$ cat src/rtl/timer_pkg.sv
`default_nettype none
// ============================================================================
// Module : timer_pkg
// Brief  : Shared types and constants for the mm:ss BCD timer.
// Rev    : 1.0  initial release
// ============================================================================
package timer_pkg;

  typedef enum logic [1:0] {
    IDLE  = 2'd0,
    RUN   = 2'd1,
    PAUSE = 2'd2,
    DONE  = 2'd3
  } state_t;

  typedef logic [3:0] bcd_t;

  localparam bcd_t SEC_TENS_MAX = 4'd5;
  localparam bcd_t DIGIT_MAX    = 4'd9;

  function automatic logic preset_valid(input logic [15:0] p, input int max_min);
    int minutes;
    minutes = 10 * int'(p[15:12]) + int'(p[11:8]);
    return (p[15:12] <= DIGIT_MAX) && (p[11:8] <= DIGIT_MAX) &&
           (p[7:4] <= SEC_TENS_MAX) && (p[3:0] <= DIGIT_MAX) &&
           (minutes <= max_min);
  endfunction

endpackage
`default_nettype wire

$ cat src/rtl/bcd_digit.sv
`default_nettype none
// ============================================================================
// Module : bcd_digit
// Brief  : One up/down BCD digit; wraps at limit (up) or 0 (down) with carry.
// Rev    : 1.0  initial release
// ============================================================================
module bcd_digit
  import timer_pkg::*;
(
  input  logic en,
  input  logic dir,
  input  bcd_t limit,
  input  bcd_t value,
  output bcd_t value_next,
  output logic carry
);

  always_comb begin
    value_next = value;
    carry      = 1'b0;
    if (en) begin
      if (!dir) begin
        if (value >= limit) begin
          value_next = '0;
          carry      = 1'b1;
        end else begin
          value_next = value + 4'd1;
        end
      end else begin
        if (value == '0) begin
          value_next = limit;
          carry      = 1'b1;
        end else begin
          value_next = value - 4'd1;
        end
      end
    end
  end

endmodule
`default_nettype wire

$ cat src/rtl/timer_core.sv
`default_nettype none
// ============================================================================
// Module : timer_core
// Brief  : mm:ss BCD stopwatch / countdown timer with alarm pulse.
// Rev    : 1.0  initial release
// ============================================================================
module timer_core
  import timer_pkg::*;
#(
  parameter int MAX_MIN   = 99,
  parameter int ALARM_LEN = 1
) (
  input  logic        clk_input,
  input  logic        rst_n,
  input  logic        tick,
  input  logic        start_stop,
  input  logic        clear,
  input  logic        load,
  input  logic        mode_down,
  input  logic [15:0] preset,
  output logic [15:0] digits,
  output logic        running,
  output logic        done,
  output logic        alarm,
  output logic        load_err
);

  localparam logic [15:0] TOP_COUNT  = {4'(MAX_MIN / 10), 4'(MAX_MIN % 10), SEC_TENS_MAX, DIGIT_MAX};
  localparam logic [7:0]  ALARM_LAST = 8'(ALARM_LEN - 1);

  state_t      state;
  state_t      state_nxt;
  logic        dir;
  logic        dir_nxt;
  logic [15:0] digits_nxt;
  logic        err_nxt;
  logic [7:0]  alarm_cnt;
  logic [15:0] counted;
  logic [3:0]  cy;
  logic [3:0]  en_chain;

  assign en_chain = {cy[2:0], 1'b1};

  for (genvar i = 0; i < 4; i++) begin : g_digit
    localparam bcd_t LIM = (i == 1) ? SEC_TENS_MAX : DIGIT_MAX;
    bcd_digit u_digit (
      .en         (en_chain[i]),
      .dir        (dir),
      .limit      (LIM),
      .value      (digits[4*i +: 4]),
      .value_next (counted[4*i +: 4]),
      .carry      (cy[i])
    );
  end

  // Priority: clear > load > start_stop > tick.
  always_comb begin
    state_nxt  = state;
    dir_nxt    = dir;
    digits_nxt = digits;
    err_nxt    = 1'b0;
    if (clear) begin
      state_nxt  = IDLE;
      digits_nxt = '0;
    end else if (load && state != RUN) begin
      if (preset_valid(preset, MAX_MIN)) begin
        digits_nxt = preset;
        state_nxt  = IDLE;
      end else begin
        err_nxt = 1'b1;
      end
    end else if (start_stop) begin
      case (state)
        IDLE: begin
          dir_nxt   = mode_down;
          state_nxt = (mode_down && digits == '0) ? DONE : RUN;
        end
        RUN:     state_nxt = PAUSE;
        PAUSE:   state_nxt = RUN;
        default: state_nxt = state;
      endcase
    end else if (tick && state == RUN) begin
      // Already at a limit (e.g. preset of MAX_MIN:59): saturate rather than wrap.
      if ((!dir && digits == TOP_COUNT) || cy[3]) begin
        state_nxt = DONE;
      end else begin
        digits_nxt = counted;
        if (counted == (dir ? 16'h0000 : TOP_COUNT)) state_nxt = DONE;
      end
    end
  end

  always_ff @(posedge clk_input or negedge rst_n) begin
    if (!rst_n) begin
      state     <= IDLE;
      dir       <= 1'b0;
      digits    <= '0;
      running   <= 1'b0;
      done      <= 1'b0;
      alarm     <= 1'b0;
      alarm_cnt <= '0;
      load_err  <= 1'b0;
    end else begin
      state    <= state_nxt;
      dir      <= dir_nxt;
      digits   <= digits_nxt;
      running  <= (state_nxt == RUN);
      done     <= (state_nxt == DONE);
      load_err <= err_nxt;
      if (clear) begin
        alarm     <= 1'b0;
        alarm_cnt <= '0;
      end else if (state_nxt == DONE && state != DONE) begin
        alarm     <= 1'b1;
        alarm_cnt <= ALARM_LAST;
      end else if (alarm) begin
        if (alarm_cnt == '0) alarm <= 1'b0;
        else                 alarm_cnt <= alarm_cnt - 8'd1;
      end
    end
  end

endmodule
`default_nettype wire

$ cat config.mk
export PLATFORM = ihp-sg13g2
export DESIGN_NAME = timer_core
export DESIGN_NICKNAME = d
export VERILOG_FILES = /design/src/rtl/timer_pkg.sv /design/src/rtl/bcd_digit.sv /design/src/rtl/timer_core.sv
export SDC_FILE = /design/constraint.sdc
export NUM_CORES = 1
export LEC_CHECK = 0
export BUFFER_PORTS_ARGS = -buffer_cell sg13g2_buf_2
export CORE_ASPECT_RATIO = 0.8
export CORE_UTILIZATION = 28
export CTS_CLUSTER_SIZE = 8
export DETAILED_ROUTE_END_ITERATION = 6
export GPL_TIMING_DRIVEN = 0
export PLACE_DENSITY = 0.43
export SLEW_MARGIN = 20
export SYNTH_ARGS = -nofsm -noshare
export SYNTH_HDL_FRONTEND = slang
export SYNTH_SLANG_ARGS = --single-unit
$ cat constraint.sdc
create_clock -name clk_input -period 1.9 [get_ports clk_input]
set_input_delay 0.285 -clock clk_input [delete_from_list [all_inputs] [get_ports clk_input]]
set_output_delay 0.285 -clock clk_input [all_outputs]
set_load 0.02 [all_outputs]
### Word-level counts from Yosys, hierarchy flattened

Index checks and enable logic that the tools add are counted.

* bits in read-only memories: 0
* memories kept: 0
* word-level logic and storage cells: 122
* output and inout bits: 20
* register bits: 31
* input port bits: 23
* RAM bits: 0
* bits in latches: 0

* $mul: 1
* div/mod/pow operators: 0
* $add $sub $neg: 10
* magnitude comparators: 9
* bitwise logic cells: 2
* shift operators: 0
* reductions and logical operators: 23
* eq/ne operators: 12
* multiplexer cells: 57

Operators with widths (count)
* $mux 16: 7
* $mux 4: 15
* $mux 8: 4
* $mux 1: 22
* $add 4x1->4 const B: 4
* $eq 16x16->1: 1
* $eq 16x16->1 const B: 1
* $logic_not 16->1: 1
* $logic_not 4->1: 4
* $mux 2: 8
* $sub 4x1->4 const B: 4
* $ge 4x4->1 const B: 3
* $le 4x4->1 const B: 3
* $add 8x4->9: 1
* $le 9x7->1 const B: 1
* $logic_and 1x1->1: 9
* $logic_not 8->1: 1
* $reduce_and 4->1: 2
* $sub 8x1->8 const B: 1
* $mul 3x4->7 const A: 1
* $ne 3x3->1 const B: 2
* $pmux 2 s3: 1
* $reduce_bool 3->1: 2
* $eq 2x1->1 const B: 2
* 12 further kinds: 14

### Depth between registers and ports, before layout

Gate-level depths: netlist of run 1.

* depth after elaboration: 17
* mapped depth: 11
* depth with buffers taken out: 8

### Hierarchy

From an unflattened synthesis of run 1, not the netlist that was laid out.

* cells, all modules: 385
* area total of the unflattened synthesis: 5240.9 um^2

By module, submodules not included
* timer_core: instances 1, area an instance 3114.7 um^2, sequential area each 1518.7 um^2, cells each 189
* bcd_digit: instances 4, area an instance 531.5 um^2, sequential area each 0.0 um^2, cells each 49

==> key figures, run 1 <==
Run status
  – Status: completed

Global route
  – First-pass GRT wire length: 19.99 mm
  – GRT overflow: 0
  – Vias in the first global route: 2944
  – Initial antenna violation count: 0
  – Largest net degree at the start of global routing: 9
  – Total Routing Usage GR: 6.696%

Yosys
  – #FFs+latches synth: 31
  – Synth Cell Area: 4634 sq um
  – Unique masters post-synth: 34
  – Synth Net Count: 375
  – Synthesis warning total: 1
  – Cell accounting for the most synthesized area: dfrbpq_1
  – Synth Instances: 352
  – Register area share after synthesis: 32.78%
  – Synth top area share: 32.78%
  – Ranking of synthesized cells by area: dfrbpq_1 (33%), o21ai_1 (8.0%), a21oi_1 (6.3%)
  – Mean cell area of the mapped netlist: 13.16 sq um

CTS
  – Hold_buf cts: 0
  – CTS tree: built
  – TritonCTS Buffers: 9
  – Clk sinks: 31
  – Clock buffer depth: 2
  – Worst-skew pair later-pin latency: 0.17 ns
  – CTS H-tree lvls: 3
  – Clk root buf: buf_8
  – Clock Pin Slew Worst Setup and Hold Paths: 0.03 ns

Detailed routing
  – WL/cell: 29.07 microns
  – Starting DRT DRC Count: 222
  – Vias per cell: 6.448
  – Pre-Repair DR Iteration Count: 4
  – Via count: 2934
  – DRT Wirelength: 13.23 mm
  – Antenna-violating nets left: 0
  – DRC errors left: 0

Timing
  – Actual slew at the worst max-slew pin: 0.3592 ns
  – Max-fanout violation count: 0
  – Hold slack: 0.3048 ns
  – Setup tns final: 0 ns
  – Worst clock skew: 0.004315 ns
  – Final setup viols: 0
  – Final Max Tran Viols: 0
  – Final Hold Viols: 0
  – Minimum clock period: 1.803 ns
  – Highest Clock Rate: 0.5545 GHz
  – Slew Limit Headroom: 85.68%
  – Period utilisation layout: 94.92%

Layout
  – Final net count: 479
  – Finished Layout Cells: 455
  – Share of cells above drive strength 1: 22.42%
  – Most common cell after layout, fill and taps aside: buf_2
  – Most frequent cells in the layout: buf_2 (52), buf_1 (49), o21ai_1 (41), nor2_1 (33), a21oi_1 (30)
  – Fillers: 1127
  – N_diodes: 0
  – Area Growth Syn to Fin: 24.90%
  – Util after Layout: 35.56%

Flow run
  – MaxCap Viol Count: 0

Worst setup path
  – Worst-path fanout max: 8
  – CP Capture Type: flip-flop
  – Worst path required time: 1.96 ns
  – Critical path class: flip-flop to flip-flop
  – Critical Path AT: 1.86 ns
  – Type of origin of the critical path: flip-flop

Floorplan
  – Site row count: 30
  – Core area: 16280 sq um
  – Die W: 178.8 microns
  – Die height: 150.1 microns
  – Die ar.: 26840 sq um
  – Initial core utilization: 28.47%
  – Io pins: 43
  – N_taps: 0

Placed design
  – IO buf count: 42
  – Post-placement cell count: 420
  – Routability cong.: 0.4791
  – Post-DP HPWL: 10.31 mm

Power and ir drop
  – Pwr dens: 424.0 nW/um^2
  – Peak VDD IR: 0.03805 V
  – Total power: 0.002454 W
  – Leak: 674.6 nW

Worst hold path
  – Worst hold path class: input pin to async pin
[repair_timing]
action / 4_1_cts / 5_1_grt
setup buffers: 14 / 11
gates resized for setup: 22 / 19
pin swaps: 9 / 15
endpoints found under the setup margin: 28 / 27
[cells in the mapped netlist]
library cell,n
o21ai_1,41
nand2_2,1
buf_1,11
and2_2,1
and3_1,5
xor2_1,2
a22oi_1,21
dfrbpq_1,31
or2_1,6
nand2_1,20
buf_8,2
a221oi_1,10
nor2_1,35
and4_1,2
nor4_1,11
nor3_2,1
nand2b_1,11
nand4_1,7
nor3_1,11
nor4_2,3
or2_2,1
a21o_1,7
buf_4,4
inv_1,18
a21oi_1,32
nand3_1,12
or4_1,1
xnor2_1,6
mux2_1,3
nor2b_1,12
and2_1,8
buf_2,7
nand3b_1,8
nor2_2,1
[cell type report]
| cell class | count | area (sq um) | area share [%] |
|---|---|---|---|
| Buffer | 24 | 255.8 | 4.420 |
| Clock buffer | 9 | 212.3 | 3.668 |
| Clock inverter | 1 | 5.443 | 0.09404 |
| Inverter | 18 | 97.98 | 1.693 |
| Multi-Input combinational cell | 279 | 2843 | 49.12 |
| Sequential cell | 31 | 1524 | 26.33 |
| Timing Repair Buffer | 93 | 849.1 | 14.67 |
[worst paths after layout]
check / start / end / slack, ns / cells after the start
min in group clk_input: alarm_cnt[4] / alarm_cnt[4] / 0.32 / 2
min: rst_n / digits[15] / 0.30 / 1
min reg2reg: alarm_cnt[4] / alarm_cnt[4] / 0.32 / 2
max: digits[9] / state[1] / 0.1 / 12
max reg2reg: digits[9] / state[1] / 0.1 / 12
max in group asynchronous: rst_n / digits[10] / 0.90 / 4
[metal layers]
layer	GRT usage, %	vias to the layer above	routed length (microns)
Metal5	0	-	0
Metal4	0	0	384
Metal3	11.71	82	6523
Metal2	15.44	1351	6320
Metal1	-	1501	-
[flip-flops by register name, summed over array words and instances (netlist names)]
signal	flops
alarm_cnt	8
dir	1
done	1
digits	16
alarm	1
state	2
load_err	1
running	1
[critical path: stages (launching register included)]
cell      delay (ns)
dfrbpq_1        0.25
nor3_2          0.19
mux2_2          0.25
o21ai_1         0.06
buf_4           0.12
buf_4           0.11
mux2_1          0.17
nor4_2          0.14
a21o_1          0.12
nand2_2         0.07
buf_4           0.10
buf_1           0.07
nand2_1         0.03
[stage by stage]
stage / instance area (sq um) / worst slack (ns)
floorplan: 4634 / 0.2602
global placement: 5015 / -0.1580
detailed placement: 5204 / -0.4935
CTS: 5608 / 0.01150
global route: 5788 / -0.02337
finish: 5788 / 0.09655
[cell families (layout without fill, tap and decap cells)]
family / count (synthesis) / count (layout) / share of synthesized area [%]
AO/OA/AOI/OAI: 111 / 111 / 24.26
XOR/XNOR: 8 / 8 / 2.506
AND/OR/NAND/NOR: 157 / 157 / 31.80
buffers and inverters: 42 / 145 / 7.480
multiplexers: 3 / 3 / 1.175
flip-flops: 31 / 31 / 32.78
[power breakdown]
| part | switching [W] | internal [W] | total (W) |
|---|---|---|---|
| clock | 0.000197 | 0.000348 | 0.000546 |
| combinational | 0.000509 | 0.000366 | 0.000876 |
| sequential | 0.0000581 | 0.000975 | 0.00103 |
| total | 0.000764 | 0.00169 | 0.00245 |
Power figures use the tool's default switching activity.
==> inputs of run 2 (changes only) <==
--- a/config.mk
+++ b/config.mk
@@ -6,12 +6,12 @@
 export NUM_CORES = 1
 export LEC_CHECK = 0
 export BUFFER_PORTS_ARGS = -buffer_cell sg13g2_buf_2
-export CORE_ASPECT_RATIO = 0.8
-export CORE_UTILIZATION = 28
+export CORE_ASPECT_RATIO = 0.6
+export CORE_UTILIZATION = 59
 export CTS_CLUSTER_SIZE = 8
 export DETAILED_ROUTE_END_ITERATION = 6
 export GPL_TIMING_DRIVEN = 0
-export PLACE_DENSITY = 0.43
+export PLACE_DENSITY = 0.82
 export SLEW_MARGIN = 20
 export SYNTH_ARGS = -nofsm -noshare
 export SYNTH_HDL_FRONTEND = slang
==> run 2 against run 1 <==
  * Via count increased by 9.7%
  * Fmax decreased by 3.4%
  * Sequential cell count did not move
  * Clock power is 37% lower
  * Worst setup slack worse by 0.064 ns
  * Final cell count grew 2.2%
  * Highest routed layer unchanged
==> key figures, run 2 (synthesized netlist as in run 1, its figures left out) <==
Global route
  – GRT overflow: 0
  – Largest net degree at the start of global routing: 9
  – Initial antenna violation count: 0
  – Total Routing Usage GR: 10.76%
  – Vias in the first global route: 3076
  – First-pass GRT wire length: 18.89 mm

Power and ir drop
  – Leak: 132.0 nW
  – Peak VDD IR: 0.005232 V
  – Pwr dens: 395.8 nW/um^2

Detailed routing
  – Antenna-violating nets left: 0
  – Starting DRT DRC Count: 443
  – DRT Wirelength: 12.73 mm
  – DRC errors left: 0
  – Pre-Repair DR Iteration Count: 5
  – WL/cell: 27.37 microns
  – Vias per cell: 6.925
  – Via count: 3220

Timing
  – Final Max Tran Viols: 0
  – Final setup viols: 0
  – Setup tns final: 0 ns
  – Actual slew at the worst max-slew pin: 0.4025 ns
  – Worst clock skew: 0.009860 ns
  – Highest Clock Rate: 0.5356 GHz
  – Max-fanout violation count: 0
  – Period utilisation layout: 98.27%
  – Final Hold Viols: 0
  – Hold slack: 0.2685 ns
  – Minimum clock period: 1.867 ns
  – Slew Limit Headroom: 83.95%

Floorplan
  – Io pins: 43
  – Site row count: 17
  – Core area: 7310 sq um
  – N_taps: 0
  – Die ar.: 15490 sq um
  – Die W: 149.4 microns
  – Die height: 103.6 microns
  – Initial core utilization: 63.39%

Placed design
  – DP Area: 5204 sq um
  – IO buf count: 42
  – Routability cong.: 0.5049
  – Post-placement cell count: 420
  – Post-DP HPWL: 9.385 mm

Layout
  – Area Growth Syn to Fin: 24.86%
  – Largest registers: digits (16), alarm_cnt (8), state (2)
  – Most frequent cells in the layout: buf_1 (58), buf_2 (55), o21ai_1 (41), nor2_1 (34), a21oi_1 (29)
  – Most common cell after layout, fill and taps aside: buf_1
  – Finished Layout Cells: 465
  – Largest register FFs: 16
  – Final net count: 489
  – N_diodes: 0
  – Top reg by flops: digits
  – Design area: 5786 sq um
  – Share of cells above drive strength 1: 21.94%

Run status
  – Status: completed

CTS
  – Clock buffer depth: 2
  – CTS H-tree lvls: 3
  – Clk sinks: 31
  – Worst-skew pair later-pin latency: 0.23 ns
  – Clk root buf: buf_4
  – TritonCTS Buffers: 9
  – CTS tree: built
  – Clock Pin Slew Worst Setup and Hold Paths: 0.04 ns
  – Hold_buf cts: 0

Worst hold path
  – Worst hold path class: input pin to flip-flop
  – Hold path depth: 3

Worst setup path
  – Flop-to-flop setup slack: 0.03 ns
  – CP Capture Type: flip-flop
  – Worst path required time: 2.01 ns
  – Critical Path AT: 1.98 ns
  – Worst-path fanout max: 8
  – Type of origin of the critical path: flip-flop
  – Critical path class: flip-flop to flip-flop
  – R2R depth: 18

Flow run
  – MaxCap Viol Count: 0
==> run 2: final timing paths <==
| kind | startpoint | to |
|---|---|---|
| worst max-delay path | digits[1] | digits[7] |
| worst min-delay path | preset[4] | digits[4] |
| worst max register to register | digits[1] | digits[7] |
| worst min register to register | alarm_cnt[5] | alarm_cnt[5] |
| max in group asynchronous | rst_n | done |
| min in group asynchronous | rst_n | digits[0] |
==> run 2: worst max-delay path, stage by stage (launching register included) <==
cell and delay (ns):
dfrbpq_2 0.19, buf_8 0.08, nor4_2 0.20, buf_1 0.14
nand4_1 0.13, buf_1 0.10, buf_1 0.06, buf_1 0.06
buf_1 0.06, buf_1 0.06, buf_1 0.08, buf_1 0.07
buf_1 0.08, buf_1 0.07, buf_1 0.06, buf_1 0.07
and3_1 0.09, a22oi_1 0.08, a21oi_1 0.08
==> run 2: what timing repair did <==
action,in CTS,in global routing
endpoints found under the setup margin,28,27
pin swaps,10,15
gates resized for setup,17,25
setup buffers,10,25
==> run 2: layout make-up <==
cell class	count	area, sq um
clock buffer	9	130.6
timing repair buffer	103	930.8
multi-input combinational	279	2830
inverter	18	97.98
fill	324	1524
buffer	24	264.9
clock inverter	1	5.443
sequential	31	1526
==> run 2: layer usage <==
| layer | wire (microns) | vias up | track usage, % |
|---|---|---|---|
| Metal2 | 4952 | 1455 | 22.26 |
| Metal3 | 6616 | 240 | 20.76 |
| Metal5 | 0 | - | 0 |
| Metal4 | 1158 | 0 | 0.05928 |
| Metal1 | - | 1525 | - |
==> run 2: report_power, final <==
group | internal (W) | switching, W | total (W)
registers | 0.000973 | 0.0000625 | 0.00104
clock network | 0.000174 | 0.000168 | 0.000342
logic | 0.000382 | 0.000530 | 0.000912
==> run 2: metrics by stage <==
stage | total power, W | setup slack, ns | utilization, %
finish | 0.002290 | 0.03279 | 79.15
global route | 0.002394 | -0.05630 | 79.15
CTS | 0.002159 | 0.002464 | 74.78
detailed placement | 0.001786 | -0.4399 | 71.18
floorplan | 0.001534 | 0.2602 | -
global placement | 0.001729 | -0.05434 | 68.60
==> inputs of run 3 (changes only) <==
--- a/config.mk
+++ b/config.mk
@@ -7,7 +7,7 @@
 export LEC_CHECK = 0
 export BUFFER_PORTS_ARGS = -buffer_cell sg13g2_buf_2
 export CORE_ASPECT_RATIO = 0.6
-export CORE_UTILIZATION = 59
+export CORE_UTILIZATION = 60
 export CTS_CLUSTER_SIZE = 8
 export DETAILED_ROUTE_END_ITERATION = 6
 export GPL_TIMING_DRIVEN = 0
@@ -15,4 +15,5 @@
 export SLEW_MARGIN = 20
 export SYNTH_ARGS = -nofsm -noshare
 export SYNTH_HDL_FRONTEND = slang
+export SYNTH_HIERARCHICAL = 1
 export SYNTH_SLANG_ARGS = --single-unit
==> run 3 against run 2 <==
  * The flow now finishes with violations (setup timing)
  * Via count increased by 26%
  * Final cell count increased by 31%
  * Combinational power increased by 49%
  * Fmax decreased by 31%
  * Clock power increased by 18%
  * Highest routed layer is now Metal5
  * Register-to-register slack got worse by 0.85 ns
  * Sequential power about the same
  * Non-clock buffer count increased by 58
  * Worst setup slack got worse by 0.85 ns
  * Critical path depth increased by 7
  * Clock skew about the same
==> key figures, run 3 <==
Layout
  – Most frequent cells in the layout: buf_1 (118), buf_2 (50), o21ai_1 (41), inv_1 (39), nand2b_1 (26)
  – Largest register FFs: 16
  – FF+latch area: 1535 sq um
  – Top reg by flops: digits
  – Largest registers: digits (16), alarm_cnt (8), state (2)
  – Most common cell after layout, fill and taps aside: buf_1
  – Final net count: 625
  – Fillers: 240
  – Finished Layout Cells: 607
  – Area Growth Syn to Fin: 40.43%
  – Multi-input gate area: 3164 sq um
  – Share of cells above drive strength 1: 21.42%
  – N_diodes: 0

CTS
  – Clock buffer depth: 2
  – Worst-skew pair later-pin latency: 0.24 ns
  – Clock Pin Slew Worst Setup and Hold Paths: 0.04 ns
  – TritonCTS Buffers: 9
  – Clk root buf: buf_4
  – CTS H-tree lvls: 3
  – Clk sinks: 31
  – Hold_buf cts: 0
  – CTS tree: built

Floorplan
  – Io pins: 43
  – Die W: 155.7 microns
  – N_taps: 0
  – Die ar.: 16720 sq um
  – Site row count: 18
  – Core area: 8165 sq um
  – Die height: 107.4 microns
  – Initial core utilization: 64.20%

Detailed routing
  – Wire length on Metal4: 2.670 mm
  – Metal2 wire length: 7.176 mm
  – Via count: 4068
  – Pre-Repair DR Iteration Count: 5
  – Metal3 WL: 6.991 mm
  – Antenna-violating nets left: 0
  – DRC errors left: 0
  – DRT Wirelength: 17.02 mm
  – Starting DRT DRC Count: 484
  – Vias per cell: 6.702
  – Top sig layer: Metal5
  – WL/cell: 28.03 microns

Yosys
  – Most frequent cells after synthesis: inv_1 (43), o21ai_1 (41), dfrbpq_1 (31)
  – Ranking of synthesized cells by area: dfrbpq_1 (29%), o21ai_1 (7.1%), mux2_1 (5.9%)
  – Unique masters post-synth: 35
  – Synth Instances: 385
  – Synth Cell Area: 5242 sq um
  – Register area share after synthesis: 28.98%
  – Mean cell area of the mapped netlist: 13.62 sq um
  – Synth top area share: 28.98%
  – Synthesis warning total: 7
  – Synth Flop Type: dfrbpq_1
  – Most common cell in the netlist: inv_1
  – #FFs+latches synth: 31
  – Cell accounting for the most synthesized area: dfrbpq_1

Timing
  – Final setup viols: 28
  – Max-fanout violation count: 0
  – Period utilisation layout: 142.8%
  – Minimum clock period: 2.712 ns
  – Worst setup margin: -0.8124 ns
  – Setup tns final: -16.47 ns
  – RSZ-0062 raised after global routing: true
  – Final Hold Viols: 0
  – Slew Limit Headroom: 83.67%
  – Actual slew at the worst max-slew pin: 0.4095 ns
  – Final Max Tran Viols: 0
  – Highest Clock Rate: 0.3687 GHz
  – Worst clock skew: 0.009839 ns

Global route
  – First-pass GRT wire length: 23.44 mm
  – Initial antenna violation count: 0
  – GRT overflow: 0
  – Total Routing Usage GR: 12.64%
  – Largest net degree at the start of global routing: 9
  – Vias in the first global route: 3580

Power and ir drop
  – Pwr dens: 385.2 nW/um^2
  – Leak: 121.2 nW
  – Peak VDD IR: 0.006941 V

Run status
  – Status: finished, violations left
  – Failing checks: setup timing

Placed design
  – Post-placement cell count: 500
  – Place WS: -1.197 ns
  – IO buf count: 41
  – Post-DP HPWL: 9.595 mm
  – Routability cong.: 0.5124

Worst setup path
  – Worst path required time: 2.02 ns
  – Critical path class: flip-flop to flip-flop
  – Type of origin of the critical path: flip-flop
  – Worst-path fanout max: 8
  – Critical Path AT: 2.83 ns
  – R2R depth: 25
  – CP Capture Type: flip-flop

Worst hold path
  – Worst hold path class: input pin to flip-flop
  – Hold path depth: 2

Flow run
  – MaxCap Viol Count: 0
==> run 3: area by class of cell <==
class,instances,share of cell area (%)
Timing Repair Buffer,168,20.88
Inverter,47,3.944
Tie cell,41,4.042
Sequential cell,31,20.85
Buffer,17,4.856
Multi-Input combinational cell,287,42.99
Clock inverter,1,0.07395
Clock buffer,15,2.366
==> run 3: power breakdown <==
| group | switching (W) | internal [W] |
|---|---|---|
| sequential | 0.0000766 | 0.000998 |
| combinational | 0.000743 | 0.000614 |
| clock | 0.000194 | 0.000210 |
==> run 3: worst paths after layout <==
kind | start | to | slack [ns]
setup reg to reg | digits[3] | alarm | -0.81
hold / removal | mode_down | dir | 0.26
setup / recovery | digits[3] | alarm | -0.81
min in group asynchronous | rst_n | state[0] | 0.38
max in group asynchronous | rst_n | digits[2] | 0.94
hold reg to reg | alarm_cnt[7] | alarm_cnt[7] | 0.28
==> run 3: metal layers <==
metal | vias to the layer above | global-route usage (%)
Metal1 | 1806 | -
Metal2 | 1795 | 31.37
Metal3 | 427 | 19.42
Metal4 | 40 | 1.665
Metal5 | - | 0
==> run 3: repair_timing <==
action,4_1_cts,5_1_grt
setup buffers,78,20
gates cloned,0,0
endpoints found under the setup margin,28,28
pin swaps,20,18
resized for setup,38,21
==> run 3: kinds of logic (layout without fill, tap and decap cells) <==
logic type             Yosys count  count (layout)  synth area share, %
AO/OA/AOI/OAI                  108             108                21.00
other                            2              41               0.2770
buffers and inverters           65             248                12.39
XOR/XNOR                         3               3               0.8309
AND/OR/NAND/NOR                159             159                30.64
flip-flops                      31              31                28.98
multiplexers                    17              17                5.885
==> run 3: critical path, stage by stage, from the launching register on <==
cell      delay, ns
dfrbpq_2       0.21
buf_16         0.08
buf_4          0.11
o21ai_1        0.11
buf_1          0.09
buf_1          0.07
buf_1          0.07
buf_1          0.07
buf_1          0.07
buf_1          0.07
buf_1          0.08
buf_1          0.07
buf_1          0.06
buf_1          0.07
buf_1          0.08
o21ai_1        0.15
o21ai_1        0.14
buf_1          0.11
nor2_1         0.10
nand4_1        0.18
a21oi_2        0.13
o21ai_1        0.11
o21ai_1        0.08
buf_4          0.14
buf_16         0.08
or2_1          0.06
==> run 3: per-stage QoR <==
stage                     util, %  power (W)  hold WS, ns  area [sq um]
after CTS                   87.31   0.002617       0.2547          7129
after global placement      72.84   0.001970       0.2635          5948
final                       90.16   0.002835       0.2591          7361
after detailed placement    75.96   0.002049       0.2676          6202
after floorplan                 -   0.001753       0.2515          5576
after global routing        90.16   0.002944       0.2423          7361
